`config.mk`:
```
export PLATFORM = asap7
export DESIGN_NAME = alu_cmd_sequencer
export DESIGN_NICKNAME = d
export VERILOG_FILES = /design/src/rtl/alu_cmd_sequencer.sv
export SDC_FILE = /design/constraint.sdc
export NUM_CORES = 1
export LEC_CHECK = 0
export BUFFER_PORTS_ARGS = -buffer_cell BUFx2_ASAP7_75t_R
export CAP_MARGIN = 10
export CORE_MARGIN = 2
export CORE_UTILIZATION = 40
export CORNER = BC
export DETAILED_ROUTE_END_ITERATION = 16
export GPL_ROUTABILITY_DRIVEN = 0
export HOLD_SLACK_MARGIN = 5.0
export PLACE_DENSITY = 0.65
export SETUP_SLACK_MARGIN = 50.0
export SLEW_MARGIN = 20
export SYNTH_ARGS = -nofsm -noshare
export SYNTH_HDL_FRONTEND = slang
export SYNTH_SLANG_ARGS = --single-unit
```
`constraint.sdc`:
```
# times in ps, capacitances in fF
create_clock -name clk -period 270 [get_ports clk]
set_input_delay 40.5 -clock clk [delete_from_list [all_inputs] [get_ports clk]]
set_output_delay 40.5 -clock clk [all_outputs]
set_load 5 [all_outputs]
```
`src/rtl/alu_cmd_sequencer.sv`:
```
// Command sequencer for the 4-bit ALU: buffers {op,a,b} commands in a FIFO, drives
// the ALU operand registers, then returns each sampled result on a valid/ready channel.
module alu_cmd_sequencer #(
   parameter int DEPTH = 4,
   parameter int CNT_W = 8
) (
   input  logic             clk,
   input  logic             rst_n,
   input  logic             sw_clr,
   input  logic             cmd_valid,
   output logic             cmd_ready,
   input  logic [2:0]       cmd_op,
   input  logic [3:0]       cmd_a,
   input  logic [3:0]       cmd_b,
   output logic [3:0]       alu_a,
   output logic [3:0]       alu_b,
   output logic [2:0]       alu_select,
   input  logic [5:0]       alu_out,
   output logic             rsp_valid,
   input  logic             rsp_ready,
   output logic [5:0]       rsp_data,
   output logic [2:0]       rsp_op,
   output logic             busy,
   output logic [CNT_W-1:0] done_count,
   output logic [1:0]       dbg_state
);

   // Handshakes: a transfer happens at a rising edge where valid && ready are both
   // high; valid, once raised, holds its payload stable until that transfer.

   localparam int AW = $clog2(DEPTH);

   typedef enum logic [1:0] {
      IDLE  = 2'd0,
      DRIVE = 2'd1,
      RESP  = 2'd2
   } state_t;

   state_t      state, state_nxt;
   logic [10:0] mem [DEPTH];
   logic [AW:0] wr_ptr, rd_ptr;
   logic [10:0] head;
   logic        full, empty, push, pop, capture, hs;

   // Extra MSB on the pointers separates full from empty.
   assign empty     = (wr_ptr == rd_ptr);
   assign full      = (wr_ptr[AW] != rd_ptr[AW]) && (wr_ptr[AW-1:0] == rd_ptr[AW-1:0]);
   assign cmd_ready = !full;
   assign push      = cmd_valid && !full && !sw_clr;
   assign hs        = rsp_valid && rsp_ready;
   assign head      = mem[rd_ptr[AW-1:0]];
   assign busy      = !empty || (state != IDLE);
   assign dbg_state = state;

   always_ff @(posedge clk or negedge rst_n) begin
      if (!rst_n) state <= IDLE;
      else        state <= state_nxt;
   end

   always_comb begin
      state_nxt = state;
      pop       = 1'b0;
      capture   = 1'b0;
      case (state)
         IDLE: begin
            if (!empty) begin
               pop       = 1'b1;
               state_nxt = DRIVE;
            end
         end
         DRIVE: begin
            capture   = 1'b1;
            state_nxt = RESP;
         end
         RESP: begin
            if (hs) begin
               if (!empty) begin
                  pop       = 1'b1;
                  state_nxt = DRIVE;
               end else begin
                  state_nxt = IDLE;
               end
            end
         end
         default: state_nxt = IDLE;
      endcase
      // Flush overrides everything; gating pop keeps the ALU registers untouched.
      if (sw_clr) begin
         state_nxt = IDLE;
         pop       = 1'b0;
         capture   = 1'b0;
      end
   end

   always_ff @(posedge clk) begin
      if (push) mem[wr_ptr[AW-1:0]] <= {cmd_op, cmd_a, cmd_b};
   end

   always_ff @(posedge clk or negedge rst_n) begin
      if (!rst_n) begin
         wr_ptr <= '0;
         rd_ptr <= '0;
      end else if (sw_clr) begin
         wr_ptr <= '0;
         rd_ptr <= '0;
      end else begin
         if (push) wr_ptr <= wr_ptr + {{AW{1'b0}}, 1'b1};
         if (pop)  rd_ptr <= rd_ptr + {{AW{1'b0}}, 1'b1};
      end
   end

   always_ff @(posedge clk or negedge rst_n) begin
      if (!rst_n) begin
         alu_a      <= '0;
         alu_b      <= '0;
         alu_select <= '0;
         rsp_valid  <= 1'b0;
         rsp_data   <= '0;
         rsp_op     <= '0;
         done_count <= '0;
      end else begin
         if (pop) begin
            alu_select <= head[10:8];
            alu_a      <= head[7:4];
            alu_b      <= head[3:0];
         end
         if (sw_clr) begin
            rsp_valid <= 1'b0;
         end else if (capture) begin
            rsp_valid <= 1'b1;
            rsp_data  <= alu_out;
            rsp_op    <= alu_select;
         end else if (hs) begin
            rsp_valid <= 1'b0;
         end
         if (hs && !sw_clr) done_count <= done_count + {{(CNT_W-1){1'b0}}, 1'b1};
      end
   end

endmodule
```
==> flow_summary_export.csv <==
group,metric,value,unit
run_status,status,"finished clean",
clocking,numCtsBuffers,9,
timing,fin_crit,220,ps
clocking,cts-root-buf,"BUFx4",
die,die_h,15.9,um
timing,max_freq,4.55,GHz
critical_path,crit_start,"rd_ptr[1]",
routing,drcViolationCount,0,
routing,drtIter0Drc,99,
timing,slew_headroom,60.8,%
routing,first_pass_iters,3,
global_route,first_global_vias,3580,
pwr,p_int,1.13,mW
final_layout,drive_gt1_share,29.4,%
timing,slew_viol_final,0,
routing,routed_wl,1130,um
timing,finalSetupTns,0,ps
global_route,gr-usage-all-layers,5.63,%
final_layout,layout_common_cells,"INVx1 (82), BUFx2 (54), AO21x1 (52)",
pwr,ir_drop,6.36,mV
hold_path,min-delay-start,"cmd_a[3]",
synthesis,postSynthAreaPerCell,0.132,um^2
final_layout,n_antenna_cell,0,
timing,fin_skew,2.83,ps
critical_path,r2r_end,"mem[0][5]",
critical_path,crit_path_end,"busy",
synthesis,ys_types,29,
critical_path,arrival,179,ps
pwr,sw_frac_of_total,35.9,%
placed_design,dp_slack,40.1,ps
global_route,overflow,0,
run,drv_cap,0,
synthesis,synth-seq-cells,81,
critical_path,reg2reg_slack,59,ps
final_layout,final_util,48.3,%
pwr,comb_power_share,38.8,%
placed_design,place_area,63.0,um^2
critical_path,r2r_start,"wr_ptr[2]",
timing,worst_slack,50.2,ps
final_layout,design_area,65.9,um^2
critical_path,critPathLaunchType,"flip-flop",
die,die_w,15.9,um
pwr,pwr-share-clk,17.6,%
final_layout,finalNonFillerCells,609,
clocking,cts-htree-levels,3,
synthesis,netlist_area,56.4,um^2
critical_path,required,230,ps
clocking,clockBufferDepth,2,
pwr,p_switching,0.630,mW
routing,routedWlPerCell,1.86,um
final_layout,syn_to_final_growth,16.9,%
pwr,p_total,1.76,mW
die,num_io_pins,55,
placed_design,hpwl,819,um
die,dieArea,252,um^2
critical_path,path_class,"flip-flop to primary output",
timing,hold_violations,0,
synthesis,syn_inst,426,
die,rows,43,
global_route,grt_pass1_wl,1830,um
timing,timing.hold.ws,8.26,ps
pwr,p_per_area,26600,nW/um^2
synthesis,yosysWarnings,1,
pwr,seqPwrFrac,43.6,%
synthesis,ys_seq_area_share,47.6,%
die,core-area,137,um^2
timing,worst_pin_slew,125,ps
placed_design,io_buffers,54,
die,start_util,41.3,%
timing,fin_crit_sh,81.4,%
critical_path,reg2regPathDepth,6,
final_layout,layout_commonest_cell,"INVx1",
global_route,grt_start_max_net_pins,48,
timing,grt_setup_unrepaired,"true",
clocking,cts_tree,"done",
routing,route.vias.total,3924,
clocking,cts.sink_count,81,
clocking,clk_pin_slew_worst_paths,20,ps
critical_path,crit_path_max_fanout,2,
critical_path,endpoint_kind,"primary output",
placed_design,place_inst,582,
hold_path,hold_path.class,"input pin to flip-flop",
clocking,clk_latency,47,ps
routing,ant_nets,0,
final_layout,nets,540,
pwr,leakage,35.0,nW
timing,setup_viol,0,
routing,viasPerCell,6.44,
## final cells by class
| type | instances | area (um^2) |
|---|---|---|
| clock buffers | 11 | 1.39 |
| clock inverters | 5 | 0.437 |
| fillers | 751 | 70.7 |
| inverters | 82 | 3.59 |
| multi-input cells | 234 | 23.9 |
| flip-flops and latches | 81 | 26.9 |
| well taps | 86 | 2.51 |
| tie cells | 37 | 1.62 |
| repair buffers | 73 | 5.66 |
## power by group through the flow
stage	logic (mW)	clock network, mW	registers (mW)
after global routing	0.718	0.326	0.774
after detailed placement	0.675	0	0.784
after global placement	0.671	0	0.781
after CTS	0.688	0.314	0.766
final	0.681	0.310	0.765
after floorplan	0.532	0	0.775
## timing repair
action,in CTS,in global routing
hold endpoints to repair,2,0
hold buffers,2,0
setup buffers,8,1
setup endpoints to repair,35,2
gates resized for setup,6,0
gates cloned,0,0
pin swaps,3,3
## cell families after synthesis
group,Yosys count,share of synthesized area (%)
buf+inv,110,10.2
flops,81,47.6
compound gates,111,20.3
simple gates,113,18.9
xor+xnor,10,2.89
other cells,1,0.0775
## registers in the layout, summed over array words and instances (netlist names)
signal / count
wr_ptr: 3
alu_a: 4
dbg_state: 2
alu_b: 4
rsp_op: 3
alu_select: 3
rsp_valid: 1
mem: 44
done_count: 8
rd_ptr: 3
rsp_data: 6
## critical path, cell delays in order, from the launching register on
cell	delay (ps)
DFFASRHQNx1	49
XOR2x2	32
NOR3x2	14
AND3x1	15
INVx1	6
BUFx3	16
## cells in the mapped netlist
master,number,area share (%)
BUFx6f,1,0.26
DFFASRHQNx1,37,25
OAI21x1,4,0.83
AOI211x1,1,0.31
OA211x2,22,4.5
DFFHQNx1,44,23
AND3x1,39,6.0
AO21x1,52,8.1
AO22x1,1,0.23
INVx1,82,6.4
AND2x2,12,1.9
BUFx3,5,0.78
NAND3x1,1,0.28
BUFx2,22,2.8
OR3x1,5,0.78
TIEHIx1,1,0.078
XNOR2x1,2,0.62
NOR2x1,3,0.47
OR2x2,2,0.31
NAND2x1,29,4.5
AND4x1,3,0.54
OA31x2,2,0.78
AOI21x1,12,2.5
OR4x1,2,0.36
NOR3x1,3,0.85
XNOR2x2,5,1.4
OA21x2,17,3.1
OR5x1,14,2.9
XOR2x2,3,0.85
## metal layers
metal	global-route usage (%)	wire length, um	vias to the layer above
M1	-	-	1551
M2	13.8	483	2150
M3	10.3	510	186
M4	1.60	96	37
M5	1.93	41	0
M6	0	0	0
M7	0	0	-
## worst min path at each step
stage / end / depth (start not counted) / slack, ps
2_1_floorplan: alu_a[0] / 0 / 24
3_3_place_gp: done_count[7] / 2 / 42
3_5_place_dp: done_count[7] / 2 / 42
4_1_cts: mem[3][9] / 2 / 8
5_1_grt: mem[3][9] / 2 / 7
6_report: mem[3][7] / 2 / 8
Note: power is estimated with default switching activity, not from simulation.
